$ cat config.mk
export PLATFORM = ihp-sg13g2
export DESIGN_NAME = line_wbuf_flat
export DESIGN_NICKNAME = d
export VERILOG_FILES = /design/src/rtl/line_wbuf_pkg.sv /design/src/rtl/line_wbuf_if.sv /design/src/rtl/line_wbuf_mem.sv /design/src/rtl/line_wbuf.sv /design/src/flat_wrapper.sv
export SDC_FILE = /design/constraint.sdc
export NUM_CORES = 1
export LEC_CHECK = 0
export ABC_AREA = 1
export BUFFER_PORTS_ARGS = -buffer_cell sg13g2_buf_2
export CORE_MARGIN = 22
export CORE_UTILIZATION = 55
export CTS_CLUSTER_DIAMETER = 100
export DETAILED_ROUTE_END_ITERATION = 12
export GPL_ROUTABILITY_DRIVEN = 0
export PLACE_DENSITY = 0.79
export SLEW_MARGIN = 20
export SYNTH_ARGS = -nofsm -noshare
export SYNTH_HDL_FRONTEND = slang
export SYNTH_SLANG_ARGS = --single-unit
$ cat constraint.sdc
create_clock -name clk_i -period 1.35 [get_ports clk_i]
set_input_delay 0.27 -clock clk_i [delete_from_list [all_inputs] [get_ports clk_i]]
set_output_delay 0.27 -clock clk_i [all_outputs]
set_load 0.005 [all_outputs]
$ cat src/rtl/line_wbuf_pkg.sv
// Shared constants and state encoding for the single-line write-back buffer.
package line_wbuf_pkg;
  localparam int LINE_OFFSET = 6;
  localparam int WB_BEAT_NUM = 4;
  localparam int WB_PTR_W    = 3;
  localparam int WB_IDX_W    = 2;

  typedef enum logic [2:0] {
    ST_IDLE  = 3'd0,
    ST_FILL  = 3'd1,
    ST_WAIT  = 3'd2,
    ST_WRITE = 3'd3,
    ST_RESP  = 3'd4
  } wbuf_state_e;
endpackage

$ cat src/rtl/line_wbuf_if.sv
// dcache / snoop / biu-stream signals of the write-back buffer; names are from the buffer's view.
interface line_wbuf_if
  import line_wbuf_pkg::*;
#(
  parameter int PADDR_SIZE = 32,
  parameter int DATA_WIDTH = 128
);
  logic                  wb_req_i;
  logic [PADDR_SIZE-1:0] wb_addr_i;
  logic                  wb_wvalid_i;
  logic [DATA_WIDTH-1:0] wb_wdata_i;
  logic                  wb_ready_o;
  logic                  wb_done_o;
  logic                  wb_error_o;
  logic [PADDR_SIZE-1:0] snoop_addr_i;
  logic                  snoop_hit_o;
  logic                  grant_i;
  logic                  stream_writeline_req_o;
  logic [PADDR_SIZE-1:0] stream_addr_o;
  logic [DATA_WIDTH-1:0] stream_wdata_o;
  logic                  stream_wvalid_o;
  logic                  stream_wready_i;
  logic                  stream_write_done_i;
  logic                  stream_error_i;

  modport slave (
    input  wb_req_i, wb_addr_i, wb_wvalid_i, wb_wdata_i, snoop_addr_i, grant_i,
           stream_wready_i, stream_write_done_i, stream_error_i,
    output wb_ready_o, wb_done_o, wb_error_o, snoop_hit_o, stream_writeline_req_o,
           stream_addr_o, stream_wdata_o, stream_wvalid_o
  );

  modport master (
    output wb_req_i, wb_addr_i, wb_wvalid_i, wb_wdata_i, snoop_addr_i, grant_i,
           stream_wready_i, stream_write_done_i, stream_error_i,
    input  wb_ready_o, wb_done_o, wb_error_o, snoop_hit_o, stream_writeline_req_o,
           stream_addr_o, stream_wdata_o, stream_wvalid_o
  );
endinterface

$ cat src/rtl/line_wbuf_mem.sv
// Line storage: one synchronous write port, one combinational read port, data not reset.
module line_wbuf_mem
  import line_wbuf_pkg::*;
#(
  parameter int DATA_WIDTH = 128
) (
  input  logic                  clk_i,
  input  logic                  i_we,
  input  logic [WB_IDX_W-1:0]   i_waddr,
  input  logic [DATA_WIDTH-1:0] i_wdata,
  input  logic [WB_IDX_W-1:0]   i_raddr,
  output logic [DATA_WIDTH-1:0] o_rdata
);
  logic [DATA_WIDTH-1:0] r_mem [WB_BEAT_NUM];

  always_ff @(posedge clk_i) begin
    if (i_we) r_mem[i_waddr] <= i_wdata;
  end

  assign o_rdata = r_mem[i_raddr];
endmodule

$ cat src/rtl/line_wbuf.sv
// Single-entry dirty-line write-back buffer: takes one evicted line from the dcache and
// streams it to the biu once the port arbiter grants access.
//
//   state    | meaning
//   ---------+------------------------------------------------------------
//   ST_IDLE  | empty, wb_ready_o=1, waiting for a write-back request
//   ST_FILL  | collecting line beats from the dcache
//   ST_WAIT  | line complete, waiting for the port grant
//   ST_WRITE | stream write-line request active, beats popped by the biu
//   ST_RESP  | biu finished; report done/error for one cycle
module line_wbuf
  import line_wbuf_pkg::*;
#(
  parameter int PADDR_SIZE = 32,
  parameter int DATA_WIDTH = 128
) (
  input  logic       clk_i,
  input  logic       arst_i,
  line_wbuf_if.slave bus
);
  localparam logic [WB_PTR_W-1:0] PTR_LAST = WB_PTR_W'(WB_BEAT_NUM - 1);
  localparam logic [WB_PTR_W-1:0] PTR_END  = WB_PTR_W'(WB_BEAT_NUM);

  wbuf_state_e                      r_state;
  wbuf_state_e                      w_state_nxt;
  logic [PADDR_SIZE-LINE_OFFSET-1:0] r_line_addr;
  logic [WB_PTR_W-1:0]              r_wr_ptr;
  logic [WB_PTR_W-1:0]              r_rd_ptr;
  logic                             w_accept;
  logic                             w_fill_we;
  logic                             w_pop;
  logic                             w_rd_valid;
  logic                             w_ready;
  logic                             w_req;
  logic                             w_done;
  logic                             w_error;
  logic [DATA_WIDTH-1:0]            w_rdata;
  logic                             w_unused;

  always_ff @(posedge clk_i or posedge arst_i) begin
    if (arst_i) r_state <= ST_IDLE;
    else        r_state <= w_state_nxt;
  end

  assign w_rd_valid = (r_state == ST_WRITE) && (r_rd_ptr < PTR_END);

  always_comb begin
    w_state_nxt = r_state;
    w_accept    = 1'b0;
    w_fill_we   = 1'b0;
    w_pop       = 1'b0;
    w_ready     = 1'b0;
    w_req       = 1'b0;
    w_done      = 1'b0;
    w_error     = 1'b0;
    case (r_state)
      ST_IDLE: begin
        w_ready = 1'b1;
        if (bus.wb_req_i) begin
          w_accept    = 1'b1;
          w_state_nxt = ST_FILL;
        end
      end
      ST_FILL: begin
        if (bus.wb_wvalid_i) begin
          w_fill_we = 1'b1;
          if (r_wr_ptr == PTR_LAST) w_state_nxt = ST_WAIT;
        end
      end
      ST_WAIT: begin
        if (bus.grant_i) w_state_nxt = ST_WRITE;
      end
      ST_WRITE: begin
        w_req = 1'b1;
        w_pop = bus.stream_wready_i && w_rd_valid;
        if (bus.stream_write_done_i) w_state_nxt = ST_RESP;
      end
      ST_RESP: begin
        // request held here so the biu keeps driving its error flag
        w_req       = 1'b1;
        w_error     = bus.stream_error_i;
        w_done      = !bus.stream_error_i;
        w_state_nxt = ST_IDLE;
      end
      default: w_state_nxt = ST_IDLE;
    endcase
  end

  always_ff @(posedge clk_i or posedge arst_i) begin
    if (arst_i) begin
      r_line_addr <= '0;
      r_wr_ptr    <= '0;
      r_rd_ptr    <= '0;
    end else begin
      if (w_accept) begin
        r_line_addr <= bus.wb_addr_i[PADDR_SIZE-1:LINE_OFFSET];
        r_wr_ptr    <= '0;
        r_rd_ptr    <= '0;
      end
      if (w_fill_we) r_wr_ptr <= r_wr_ptr + WB_PTR_W'(1);
      if (w_pop)     r_rd_ptr <= r_rd_ptr + WB_PTR_W'(1);
    end
  end

  line_wbuf_mem #(
    .DATA_WIDTH(DATA_WIDTH)
  ) u_mem (
    .clk_i  (clk_i),
    .i_we   (w_fill_we),
    .i_waddr(r_wr_ptr[WB_IDX_W-1:0]),
    .i_wdata(bus.wb_wdata_i),
    .i_raddr(r_rd_ptr[WB_IDX_W-1:0]),
    .o_rdata(w_rdata)
  );

  assign bus.wb_ready_o             = w_ready;
  assign bus.wb_done_o              = w_done;
  assign bus.wb_error_o             = w_error;
  assign bus.stream_writeline_req_o = w_req;
  assign bus.stream_addr_o          = {r_line_addr, {LINE_OFFSET{1'b0}}};
  assign bus.stream_wdata_o         = w_rdata;
  assign bus.stream_wvalid_o        = w_rd_valid;
  assign bus.snoop_hit_o            = (r_state != ST_IDLE) &&
                                      (bus.snoop_addr_i[PADDR_SIZE-1:LINE_OFFSET] == r_line_addr);

  // byte-offset bits never matter: lines are always 64-byte aligned
  assign w_unused = ^{bus.wb_addr_i[LINE_OFFSET-1:0], bus.snoop_addr_i[LINE_OFFSET-1:0]};
endmodule

$ cat src/flat_wrapper.sv
// flat-port wrapper written by rule: the top's interface ports become plain ports
module line_wbuf_flat import line_wbuf_pkg::*;
#(
  parameter int PADDR_SIZE = 32,
  parameter int DATA_WIDTH = 128
)
  (clk_i, arst_i, bus_wb_req_i, bus_wb_addr_i, bus_wb_wvalid_i, bus_wb_wdata_i, bus_snoop_addr_i, bus_grant_i, bus_stream_wready_i, bus_stream_write_done_i, bus_stream_error_i, bus_wb_ready_o, bus_wb_done_o, bus_wb_error_o, bus_snoop_hit_o, bus_stream_writeline_req_o, bus_stream_addr_o, bus_stream_wdata_o, bus_stream_wvalid_o);
  line_wbuf_if #(.PADDR_SIZE(PADDR_SIZE), .DATA_WIDTH(DATA_WIDTH)) bus_i ();
  input  logic clk_i;
  input  logic arst_i;
  input wire logic [$bits(bus_i.wb_req_i)-1:0] bus_wb_req_i;
  input wire logic [$bits(bus_i.wb_addr_i)-1:0] bus_wb_addr_i;
  input wire logic [$bits(bus_i.wb_wvalid_i)-1:0] bus_wb_wvalid_i;
  input wire logic [$bits(bus_i.wb_wdata_i)-1:0] bus_wb_wdata_i;
  input wire logic [$bits(bus_i.snoop_addr_i)-1:0] bus_snoop_addr_i;
  input wire logic [$bits(bus_i.grant_i)-1:0] bus_grant_i;
  input wire logic [$bits(bus_i.stream_wready_i)-1:0] bus_stream_wready_i;
  input wire logic [$bits(bus_i.stream_write_done_i)-1:0] bus_stream_write_done_i;
  input wire logic [$bits(bus_i.stream_error_i)-1:0] bus_stream_error_i;
  output wire logic [$bits(bus_i.wb_ready_o)-1:0] bus_wb_ready_o;
  output wire logic [$bits(bus_i.wb_done_o)-1:0] bus_wb_done_o;
  output wire logic [$bits(bus_i.wb_error_o)-1:0] bus_wb_error_o;
  output wire logic [$bits(bus_i.snoop_hit_o)-1:0] bus_snoop_hit_o;
  output wire logic [$bits(bus_i.stream_writeline_req_o)-1:0] bus_stream_writeline_req_o;
  output wire logic [$bits(bus_i.stream_addr_o)-1:0] bus_stream_addr_o;
  output wire logic [$bits(bus_i.stream_wdata_o)-1:0] bus_stream_wdata_o;
  output wire logic [$bits(bus_i.stream_wvalid_o)-1:0] bus_stream_wvalid_o;
  assign bus_i.wb_req_i = bus_wb_req_i;
  assign bus_i.wb_addr_i = bus_wb_addr_i;
  assign bus_i.wb_wvalid_i = bus_wb_wvalid_i;
  assign bus_i.wb_wdata_i = bus_wb_wdata_i;
  assign bus_i.snoop_addr_i = bus_snoop_addr_i;
  assign bus_i.grant_i = bus_grant_i;
  assign bus_i.stream_wready_i = bus_stream_wready_i;
  assign bus_i.stream_write_done_i = bus_stream_write_done_i;
  assign bus_i.stream_error_i = bus_stream_error_i;
  assign bus_wb_ready_o = bus_i.wb_ready_o;
  assign bus_wb_done_o = bus_i.wb_done_o;
  assign bus_wb_error_o = bus_i.wb_error_o;
  assign bus_snoop_hit_o = bus_i.snoop_hit_o;
  assign bus_stream_writeline_req_o = bus_i.stream_writeline_req_o;
  assign bus_stream_addr_o = bus_i.stream_addr_o;
  assign bus_stream_wdata_o = bus_i.stream_wdata_o;
  assign bus_stream_wvalid_o = bus_i.stream_wvalid_o;
  line_wbuf #(.PADDR_SIZE(PADDR_SIZE), .DATA_WIDTH(DATA_WIDTH)) u_core (.clk_i(clk_i), .arst_i(arst_i), .bus(bus_i));
endmodule
==> results by group, run 1 <==
Clock tree
  – Maximum root-to-sink buffer count: 3
  – CTS tree: done
  – Root Driver: buf_16
  – H-Tree Level Count: 4
  – # clock sinks: 547
  – Clock transition at path regs: 0.02 ns
  – Hold buffers post-CTS: 0
  – Worst-skew pair later-pin latency: 0.33 ns
  – CTS Buf Count: 86

Drt
  – Via Count: 23000
  – DRC errors left: 0
  – DRT Wirelength: 109 mm
  – Initial detailed-routing violation count: between 1000 and 1500
  – Vias per cell: 5.60
  – Avg WL per Cell: 26.4 um
  – Routed Antenna Nets: 0
  – First drt pass iteration count: 5

Worst setup path
  – Reg2Reg Depth: 9
  – Critical-path cell list: buf_8, buf_16, buf_8, buf_16, buf_8, a21oi_2, a22oi_1, buf_2
  – WP data arrival: 1.23 ns
  – Most numerous cell on the critical path: buf_8
  – Max incr delay on CP: approximately 0.22 ns
  – CP max FO: 8
  – Worst EP required: 1.08 ns
  – Top Family by Delay on Critical Path: buffers and inverters
  – Critical path's slowest cell: dfrbpq_2
  – Worst Setup End Kind: primary output
  – CP bufs+invs: 6
  – Startpoint types: register
  – Reg2reg start: u_core.r_state[1]
  – Reg2Reg Setup Slack: 0.01 ns
  – Setup CP Type: register to primary output
  – Worst R2R End: u_core.u_mem.r_mem[2][73]

Synth
  – Seq/Total Area, Yosys: 0.548
  – Post-synthesis xor/xnor area fraction: 0.00832
  – #FFs+latches synth: 547
  – Largest family of logic cells by synthesized area: simple AND/OR/NAND/NOR gates
  – Most common flop cell mapped by yosys: dfrbpq_1
  – Simple-gate share of the synthesized area: 0.216
  – Synth Instances: 2955
  – Largest area contributor in the netlist: dfrbpq_1
  – Share of the synthesized area in the top cell type: 0.548
  – YS warnings: 1
  – Mux share of post-synthesis cell area: 0.00965
  – Mapped Area: 48900 um^2
  – Compound-gate portion of the synthesized area: 0.125
  – Synth cell types: 28
  – Area contributors post-synth: dfrbpq_1 55%, nand2_1 16%, o21ai_1 4.9%, a21oi_1 4.8%, nand2_2 4.5%
  – Syn Area/Cell: 16.5 um^2

Timing
  – Final setup margin: -0.151 ns
  – Pins Over Slew Limit: 0
  – Pins over their fanout limit: 1
  – Period utilisation layout: 1.11
  – RSZ-0062 raised after global routing: yes
  – Final Hold Vio Count: 0
  – Worst-Margin Slew: 0.261 ns
  – Final Setup Violations: ~130
  – Tmin final: 1.50 ns
  – Slew margin rel.: 0.896
  – Setup TNS: -10.59 ns
  – Clock Skew: 0.00662 ns
  – Max Clock Freq: 666 MHz

Pwr
  – Maximum vdd ir drop: 0.0184 V
  – Flop pwr share: 0.487
  – Switch Pwr: 19000 uW
  – Switching Fraction: 0.259
  – Leakage power: 2.02 uW
  – Power density cells: 1140 nW/um^2
  – Tot Pwr: 73500 uW
  – Clock Power Share: 0.211
  – Comb pwr share: 0.302
  – Int Pwr: 54400 uW

Cells and area
  – Antenna Cells: 0
  – Most frequent cells in the layout: 1085 x nand2_1, 529 x dfrbpq_1, 512 x tiehi
  – Most common cell after layout, fill and taps aside: nand2_1
  – Share of cells above drive strength 1: 0.276
  – Final cell count without fillers: 4116
  – Synthesis-to-finish area growth: 32.3%
  – # nets final: 4306

Global routing
  – Largest net degree at the start of global routing: 17
  – Initial antenna violation count: 0
  – Global Route Usage Sum: 0.115
  – GRT Residual Overflow: 0
  – Global-route wire length before repair: 160 mm
  – Number of global-route vias before repair: 22800

Floorplanning
  – Die Ht: 342 um
  – DIE AREA: 117000 um^2
  – Die Width: 342 um
  – TAP cells: 0
  – Row count: 78
  – # IOs: 366
  – Core area: 87700 um^2
  – Initial Util: 0.557

Run
  – Max Cap Viol: 0

Status
  – Status: finished with violations
  – Failing checks: fanout limit, setup timing

Placement
  – Placed Cells: about 4000
  – Setup WS pre-CTS: -0.144 ns
  – DP Wirelength: 78.5 mm
  – Port Buffers: 347

Worst hold path
  – Hold wc startpoint: bus_wb_wdata_i[106]
  – Hold Path Cell Cnt: 3
  – WHS Endpoint: u_core.u_mem.r_mem[2][106]
  – Worst Hold Class: input pin to register
## power groups by stage
stage          registers [uW]  logic, uW  clock network, uW
3_3_place_gp            35300      16400                  0
6_report                35800      22200              15500
3_5_place_dp            35400      16900                  0
4_1_cts                 35500      20300              15600
5_1_grt                 36300      24200              16200
2_1_floorplan           34500      10300                  0
## sequential cells by signal, summed over array words and instances, names as in the netlist
name and cells:
u_core.r_wr_ptr 3, u_core.r_rd_ptr 3, u_core.r_line_addr 26, u_core.u_mem.r_mem 512
u_core.r_state 3
## kinds of logic (layout without fill, tap and decap cells)
logic type             Yosys count  after routing
AO/OA/AOI/OAI                  647            647
XOR/XNOR                        28             28
buffers and inverters          361           1006
flip-flops                     547            547
multiplexers                    26             26
other                            2            518
AND/OR/NAND/NOR               1344           1344
## synthesized netlist by cell type (all sizes together) (2+ instances only)
| library cell | instances |
|---|---|
| a22oi | 128 |
| xor2 | 20 |
| xnor2 | 8 |
| a21oi | 257 |
| o21ai | 262 |
| nand3 | 8 |
| nor3 | 5 |
| nand2 | 1302 |
| inv | 145 |
| buf | 216 |
| nor2 | 23 |
| mux2 | 26 |
| nand2b | 2 |
| dfrbpq | 547 |
## worst max path at each step
stage,from,to,cells past startpoint
2_1_floorplan,u_core.r_state[1],u_core.u_mem.r_mem[2][7],11
3_3_place_gp,u_core.r_rd_ptr[1],bus_stream_wdata_o[84],6
3_5_place_dp,u_core.r_state[0],u_core.u_mem.r_mem[2][20],11
4_1_cts,u_core.r_rd_ptr[0],bus_stream_wdata_o[2],7
5_1_grt,u_core.r_rd_ptr[0],bus_stream_wdata_o[1],8
6_report,u_core.r_rd_ptr[0],bus_stream_wdata_o[54],8
## cell type report
class,instances,area [um^2]
repair buffers,763,10400
multi-input cells,2045,18400
tie cells,518,3760
inverters,145,829
clock buffers,98,4450
flip-flops and latches,547,26800
fillers,3615,23100
## worst reg2reg max path, delay by kind of cell, from the launching register on
family                 cells  stage delay, ns
buffers and inverters      4            0.53
flip-flops                 1            0.19
AND/OR/NAND/NOR            5            0.49
## per-layer routing
metal / routed length (um) / part of all wire / GRT usage
Metal4: 4790 / 0.044 / 0.00167
Metal3: 44600 / 0.41 / 0.174
Metal5: 61 / 0.00056 / 0
Metal2: 59400 / 0.55 / 0.297
## metrics by stage
stage | area (um^2) | utilization | hold WS, ns
finish | 64700 | 0.737 | 0.121
global route | 64700 | 0.737 | 0.0536
CTS | 63100 | 0.720 | 0.00308
detailed placement | 56100 | 0.639 | 0.282
global placement | 56000 | 0.639 | 0.277
floorplan | 52600 | - | 0.267
## repair_timing
action | 4_1_cts | 5_1_grt
pin swaps | 101 | 107
setup buffers | 19 | 19
resized for setup | 368 | 186
setup endpoints to repair | 183 | 286
Note: power is estimated with default switching activity, not from simulation.
==> run 2: changes to the inputs <==
- SETUP_SLACK_MARGIN: default -> 0.1
==> results by group, run 2 (synthesis gave the netlist of run 1 again) <==
Floorplanning
  – # IOs: 366 (unchanged)
  – TAP cells: 0 (unchanged)
  – Row count: 78 (unchanged)
  – Die Ht: 342 um (unchanged)
  – Core area: 87700 um^2 (unchanged)
  – DIE AREA: 117000 um^2 (unchanged)
  – Initial Util: 0.557 (unchanged)
  – Die Width: 342 um (unchanged)

Cells and area
  – # nets final: 4407 (was 4306)
  – Share of cells above drive strength 1: 0.374 (was 0.276)
  – Largest registers: u_core.u_mem.r_mem: 512 flops, u_core.r_line_addr: 26 flops (unchanged)
  – Seq. cell area: 26800 um^2 (unchanged)
  – Synthesis-to-finish area growth: 50.3% (was 32.3%)
  – Multi-input logic area: 19500 um^2 (was 18400 um^2)
  – Antenna Cells: 0 (unchanged)
  – Most flops, register: u_core.u_mem.r_mem (unchanged)
  – Most frequent cells in the layout: 774 x nand2_1, 529 x dfrbpq_1, 528 x nand2_2 (was 1085 x nand2_1, 529 x dfrbpq_1, 512 x tiehi)
  – Max reg flops: 512 (unchanged)
  – Most common cell after layout, fill and taps aside: nand2_1 (unchanged)
  – FILL cells: 2419 (was 3615)

Global routing
  – GR peak layer: Metal2 (unchanged)
  – Global Route Usage Sum: 0.118 (was 0.115)
  – Metal3 GRT Util: 0.176 (was 0.174)
  – GRT Residual Overflow: 0 (unchanged)
  – Global-route wire length before repair: 164 mm (was 160 mm)
  – Number of global-route vias before repair: 23100 (was 22800)
  – Largest net degree at the start of global routing: 17 (unchanged)
  – Global routing usage on Metal2: 0.307 (was 0.297)
  – Initial antenna violation count: 0 (unchanged)
  – Metal4 Resource Use GR: 0.00312 (was 0.00167)

Drt
  – First drt pass iteration count: 5 (unchanged)
  – Metal2 WL: 75.8 mm (was 59.4 mm)
  – WL Metal4: 14.0 mm (was 4.79 mm)
  – Initial detailed-routing violation count: 2596 (was 1374)
  – DRC errors left: 0 (unchanged)
  – Metal3 WL post-DR: 53.5 mm (was 44.6 mm)
  – Vias per cell: 6.34 (was 5.60)
  – Avg WL per Cell: 34.0 um (was 26.4 um)
  – Via Count: 26800 (was 23000)
  – Routed Antenna Nets: 0 (unchanged)
  – DRT Wirelength: 143 mm (was 109 mm)

Status
  – Status: finished with violations (unchanged)
  – Failing checks: fanout limit, setup timing (unchanged)

Pwr
  – Power density cells: 1080 nW/um^2 (was 1140 nW/um^2)
  – Switching Fraction: 0.281 (was 0.259)
  – Comb pwr share: 0.342 (was 0.302)
  – Maximum vdd ir drop: 0.0160 V (was 0.0184 V)
  – Leakage power: 1.82 uW (was 2.02 uW)
  – Clock Power Share: 0.199 (was 0.211)
  – Flop pwr share: 0.459 (was 0.487)
  – Switch Pwr: 22400 uW (was 19000 uW)
  – Int Pwr: 57100 uW (was 54400 uW)
  – Tot Pwr: 79500 uW (was 73500 uW)

Worst setup path
  – Reg2Reg Setup Slack: -0.11 ns (was 0.01 ns)
  – Crit path launch: u_core.r_rd_ptr[0] (unchanged)
  – Startpoint types: register (unchanged)
  – Top Family by Delay on Critical Path: buffers and inverters (unchanged)
  – CP bufs+invs: 5 (was 6)
  – Critical path's slowest cell: dfrbpq_2 (unchanged)
  – Worst R2R End: u_core.u_mem.r_mem[1][94] (was u_core.u_mem.r_mem[2][73])
  – Setup CP Type: register to primary output (unchanged)
  – CP max FO: 8 (unchanged)
  – Reg2Reg Depth: 11 (was 9)
  – Critical-path cell list: buf_8, buf_4, buf_8, buf_8, a21oi_1, a22oi_1, buf_2 (was buf_8, buf_16, buf_8, buf_16, buf_8, a21oi_2, a22oi_1, buf_2)
  – Most numerous cell on the critical path: buf_8 (unchanged)
  – Worst Setup End Kind: primary output (unchanged)
  – WP data arrival: 1.33 ns (was 1.23 ns)
  – Worst EP required: 1.08 ns (about the same)
  – Reg2reg start: u_core.r_state[1] (unchanged)
  – Max incr delay on CP: 0.22 ns (about the same)

Worst hold path
  – WHS Endpoint: u_core.u_mem.r_mem[0][108] (was u_core.u_mem.r_mem[2][106])
  – Worst Hold Class: input pin to register (unchanged)
  – Hold wc startpoint: bus_wb_wdata_i[108] (was bus_wb_wdata_i[106])
  – Hold Path Cell Cnt: 3 (unchanged)

Timing
  – Clock Skew: 0.00843 ns (was 0.00662 ns)
  – Max Clock Freq: 623 MHz (was 666 MHz)
  – RSZ-0062 raised after global routing: yes (unchanged)
  – Final Setup Violations: 210 (was 128)
  – Slew margin rel.: 0.879 (was 0.896)
  – Pins over their fanout limit: 1 (unchanged)
  – Period utilisation layout: 1.19 (was 1.11)
  – Tmin final: 1.60 ns (was 1.50 ns)
  – Pins Over Slew Limit: 0 (unchanged)
  – Setup TNS: -17.15 ns (was -10.59 ns)
  – Final setup margin: -0.254 ns (was -0.151 ns)
  – Final Hold Vio Count: 0 (unchanged)
  – Worst-Margin Slew: 0.302 ns (was 0.261 ns)

Clock tree
  – Hold buffers post-CTS: 0 (unchanged)
  – CTS Buf Count: 86 (unchanged)
  – # clock sinks: 547 (unchanged)
  – CTS tree: done (unchanged)
  – Worst-skew pair later-pin latency: 0.34 ns (was 0.33 ns)
  – Maximum root-to-sink buffer count: 3 (unchanged)
  – H-Tree Level Count: 4 (unchanged)
  – Clock transition at path regs: 0.03 ns (was 0.02 ns)
  – Root Driver: buf_16 (unchanged)

Placement
  – Setup WS pre-CTS: -0.144 ns (unchanged)
  – DP Wirelength: 78.5 mm (unchanged)
  – Port Buffers: 347 (unchanged)

Run
  – Max Cap Viol: 0 (unchanged)
==> run 2: cell types whose count changed in the layout (fill, tap and decap cells not counted), sizes merged <==
cell	previous run	this run
buf	861	962
==> run 2: metal layers <==
layer / up-vias / part of all wire
Metal5: - / 0.0011
Metal4: 32 / 0.098
Metal3: 1895 / 0.37
Metal2: 12800 / 0.53
Metal1: 12000 / -
==> run 2: repair_timing <==
item	in CTS	in global routing
setup buffers	49	89
pin swaps	131	236
setup endpoints to repair	506	658
gates resized for setup	537	885
==> run 2: worst min-delay path: cells and delay by family <==
kind | cells | cell delay [ns]
and+or+nand+nor | 2 | 0.06
buffers and inverters | 1 | 0.07
==> run 2: through the flow <==
step / area (um^2) / hold WS [ns] / utilization / std cells
global route: 73500 / 0.0457 / 0.837 / 4217
detailed placement: 56100 / 0.282 / 0.639 / 3981
floorplan: 52600 / 0.267 / - / 3471
CTS: 65100 / 0.00308 / 0.742 / 4128
finish: 73500 / 0.116 / 0.837 / 4217
global placement: 56000 / 0.277 / 0.639 / 3978
==> run 2: worst max path at each step <==
stage,to,slack (ns),cells past startpoint
after detailed placement,u_core.u_mem.r_mem[2][20],-0.14,11
after CTS,bus_stream_wdata_o[2],-0.21,7
after floorplan,u_core.u_mem.r_mem[2][7],0.22,11
after global routing,bus_stream_wdata_o[108],-0.36,7
final,bus_stream_wdata_o[108],-0.25,7
after global placement,bus_stream_wdata_o[84],0.02,6
==> run 2: final cells by class <==
cell class,instances,share of cell area
sequential,547,0.365
multi-input combinational,2045,0.266
timing repair buffer,864,0.245
clock buffer,98,0.0605
tie,518,0.0512
inverter,145,0.0118
==> run 2: power groups by stage <==
stage / clock network (uW) / logic, uW / registers (uW)
6_report: 15800 / 27200 / 36400
5_1_grt: 16400 / 29000 / 36900
4_1_cts: 15600 / 21000 / 35500
3_5_place_dp: 0 / 16900 / 35400
3_3_place_gp: 0 / 16400 / 35300
2_1_floorplan: 0 / 10300 / 34500
==> run 3: changes to the inputs <==
- CELL_PAD_IN_SITES_DETAIL_PLACEMENT: default -> 2
- CELL_PAD_IN_SITES_GLOBAL_PLACEMENT: default -> 2
- CORE_UTILIZATION: 55 -> 39
- PLACE_DENSITY: 0.79 -> default
- PLACE_DENSITY_LB_ADDON: default -> 0.1
==> results by group, run 3 (synthesis gave the netlist of run 1 again) <==
Worst setup path
  – CP max FO: 7 (was 8)
  – Worst Setup End Kind: primary output (unchanged)
  – Worst EP required: 1.08 ns (about the same)
  – Setup CP Type: register to primary output (unchanged)
  – Crit path launch: u_core.r_rd_ptr[0] (unchanged)
  – Worst R2R End: u_core.u_mem.r_mem[0][53] (was u_core.u_mem.r_mem[1][94])
  – Reg2reg start: u_core.r_state[2] (was u_core.r_state[1])
  – Startpoint types: register (unchanged)
  – CP endpoint: bus_stream_wdata_o[18] (was bus_stream_wdata_o[108])
  – Reg2Reg Setup Slack: -0.07 ns (was -0.11 ns)
  – Reg2Reg Depth: 11 (unchanged)
  – WP data arrival: 1.36 ns (was 1.33 ns)

Timing
  – Final setup margin: -0.276 ns (was -0.254 ns)
  – Final Hold Vio Count: 0 (unchanged)
  – Pins Over Slew Limit: 0 (unchanged)
  – Final Setup Violations: 281 (was 210)
  – Fin Hold WS: 0.106 ns (was 0.116 ns)
  – Clock Skew: 0.00921 ns (was 0.00843 ns)
  – Setup TNS: -24.69 ns (was -17.15 ns)
  – Max Clock Freq: 615 MHz (was 623 MHz)
  – Worst-Margin Slew: 0.307 ns (was 0.302 ns)
  – Slew margin rel.: 0.877 (was 0.879)
  – Pins over their fanout limit: 1 (unchanged)
  – Tmin final: 1.63 ns (was 1.60 ns)
  – RSZ-0062 raised after global routing: yes (unchanged)
  – Period utilisation layout: 1.20 (was 1.19)

Cells and area
  – Share of cells above drive strength 1: 0.341 (was 0.374)
  – Seq. cell area: 26800 um^2 (about the same)
  – Most frequent cells in the layout: 875 x nand2_1, 522 x dfrbpq_1, 512 x tiehi (was 774 x nand2_1, 529 x dfrbpq_1, 528 x nand2_2)
  – Largest registers: u_core.u_mem.r_mem: 512 flops, u_core.r_line_addr: 26 flops (unchanged)
  – Max reg flops: 512 (unchanged)
  – Multi-input logic area: 19000 um^2 (was 19500 um^2)
  – FILL cells: 7185 (was 2419)
  – Final Core Density: 0.570 (was 0.837)
  – Most common cell after layout, fill and taps aside: nand2_1 (unchanged)
  – Most flops, register: u_core.u_mem.r_mem (unchanged)
  – Antenna Cells: 0 (unchanged)
  – # nets final: 4382 (was 4407)
  – Synthesis-to-finish area growth: 45.0% (was 50.3%)

Clock tree
  – Maximum root-to-sink buffer count: 3 (unchanged)
  – Worst-skew pair later-pin latency: 0.34 ns (about the same)
  – CTS tree: done (unchanged)
  – Clock transition at path regs: 0.03 ns (about the same)
  – Root Driver: buf_16 (unchanged)
  – # clock sinks: 547 (unchanged)
  – Hold buffers post-CTS: 0 (unchanged)
  – CTS Buf Count: 86 (unchanged)
  – H-Tree Level Count: 4 (unchanged)

Global routing
  – GRT Residual Overflow: 0 (unchanged)
  – Global-route wire length before repair: 200 mm (was 164 mm)
  – Initial antenna violation count: 0 (unchanged)
  – Global Route Usage Sum: 0.107 (was 0.118)
  – Largest net degree at the start of global routing: 17 (unchanged)
  – Number of global-route vias before repair: 25700 (was 23100)

Drt
  – Via Count: 23700 (was 26800)
  – Vias per cell: 5.66 (was 6.34)
  – DRC errors left: 0 (unchanged)
  – Avg WL per Cell: 34.0 um (about the same)
  – Initial detailed-routing violation count: 1011 (was 2596)
  – DRT Wirelength: 142 mm (was 143 mm)
  – First drt pass iteration count: 5 (unchanged)
  – Routed Antenna Nets: 0 (unchanged)

Status
  – Failing checks: fanout limit, setup timing (unchanged)
  – Status: finished with violations (unchanged)

Worst hold path
  – Worst Hold Class: input pin to register (unchanged)
  – Hold wc startpoint: bus_wb_wdata_i[93] (was bus_wb_wdata_i[108])

Pwr
  – Maximum vdd ir drop: 0.104 V (was 0.0160 V)
  – Leakage power: 3.94 uW (was 1.82 uW)
  – Power density cells: 1110 nW/um^2 (was 1080 nW/um^2)

Floorplanning
  – TAP cells: 0 (unchanged)
  – Die Width: 398 um (was 342 um)
  – Row count: 93 (was 78)
  – Core area: 124000 um^2 (was 87700 um^2)
  – Die Ht: 398 um (was 342 um)
  – Initial Util: 0.393 (was 0.557)
  – DIE AREA: 158000 um^2 (was 117000 um^2)
  – # IOs: 366 (unchanged)

Placement
  – Port Buffers: 347 (unchanged)
  – DP Wirelength: 97.2 mm (was 78.5 mm)

Run
  – Max Cap Viol: 0 (unchanged)
## run 3: changes by cell type in the layout (fill, tap and decap cells not counted), sizes merged
cell,delta
buf,-25
## run 3: layout make-up
cell class,count,share of cell area
clock buffer,98,0.0628
inverter,145,0.0123
multi-input combinational,2045,0.268
sequential,547,0.379
tie,518,0.0531
timing repair buffer,839,0.225
## run 3: per-stage QoR
step | std cells | cell area (um^2) | power (uW) | worst slack (ns)
after floorplan | 3471 | 52600 | 44700 | 0.216
after detailed placement | 3984 | 56700 | 54300 | -0.0857
after global routing | 4192 | 70800 | 82500 | -0.425
after global placement | 3983 | 56700 | 53200 | -0.0507
after CTS | 4153 | 67200 | 75500 | -0.273
final | 4192 | 70800 | 78900 | -0.276
## run 3: worst min-delay path by stage
stage                                 endpoint  slack [ns]  cells past startpoint
CTS                  u_core.u_mem.r_mem[2][93]        0.03                      3
global placement     u_core.u_mem.r_mem[1][16]        0.28                      2
global route         u_core.u_mem.r_mem[0][69]        0.03                      3
floorplan           u_core.u_mem.r_mem[3][100]        0.27                      2
detailed placement  u_core.u_mem.r_mem[1][123]        0.28                      2
finish               u_core.u_mem.r_mem[2][93]        0.11                      3
## run 3: timing repair
action | in CTS | in global routing
pin swaps | 150 | 150
hold endpoints to repair | 0 | 0
setup endpoints to repair | 580 | 661
gates resized for setup | 642 | 387
setup buffers | 71 | 39
## run 3: power breakdown
part           internal (uW)  switching [uW]
clock network          10500            5370
logic                  14000           12900
registers              32600            3400
total                  57200           21700
## run 3: worst max-delay path: stages (launching register included)
cell and delay (ns):
dfrbpq_2 0.23, inv_4 0.06, buf_16 0.09, buf_1 0.13
nand2_1 0.09, a22oi_1 0.20, buf_2 0.13, buf_2 0.07
## run 3: per-layer routing
layer   track usage  wire, um  vias to the layer above  part of all wire
Metal2        0.285     84900                    11500              0.60
Metal1            -         -                    12000                 -
Metal3        0.156     55600                      259              0.39
Metal5            0         0                        -                 0
Metal4     0.000951      1990                        0             0.014
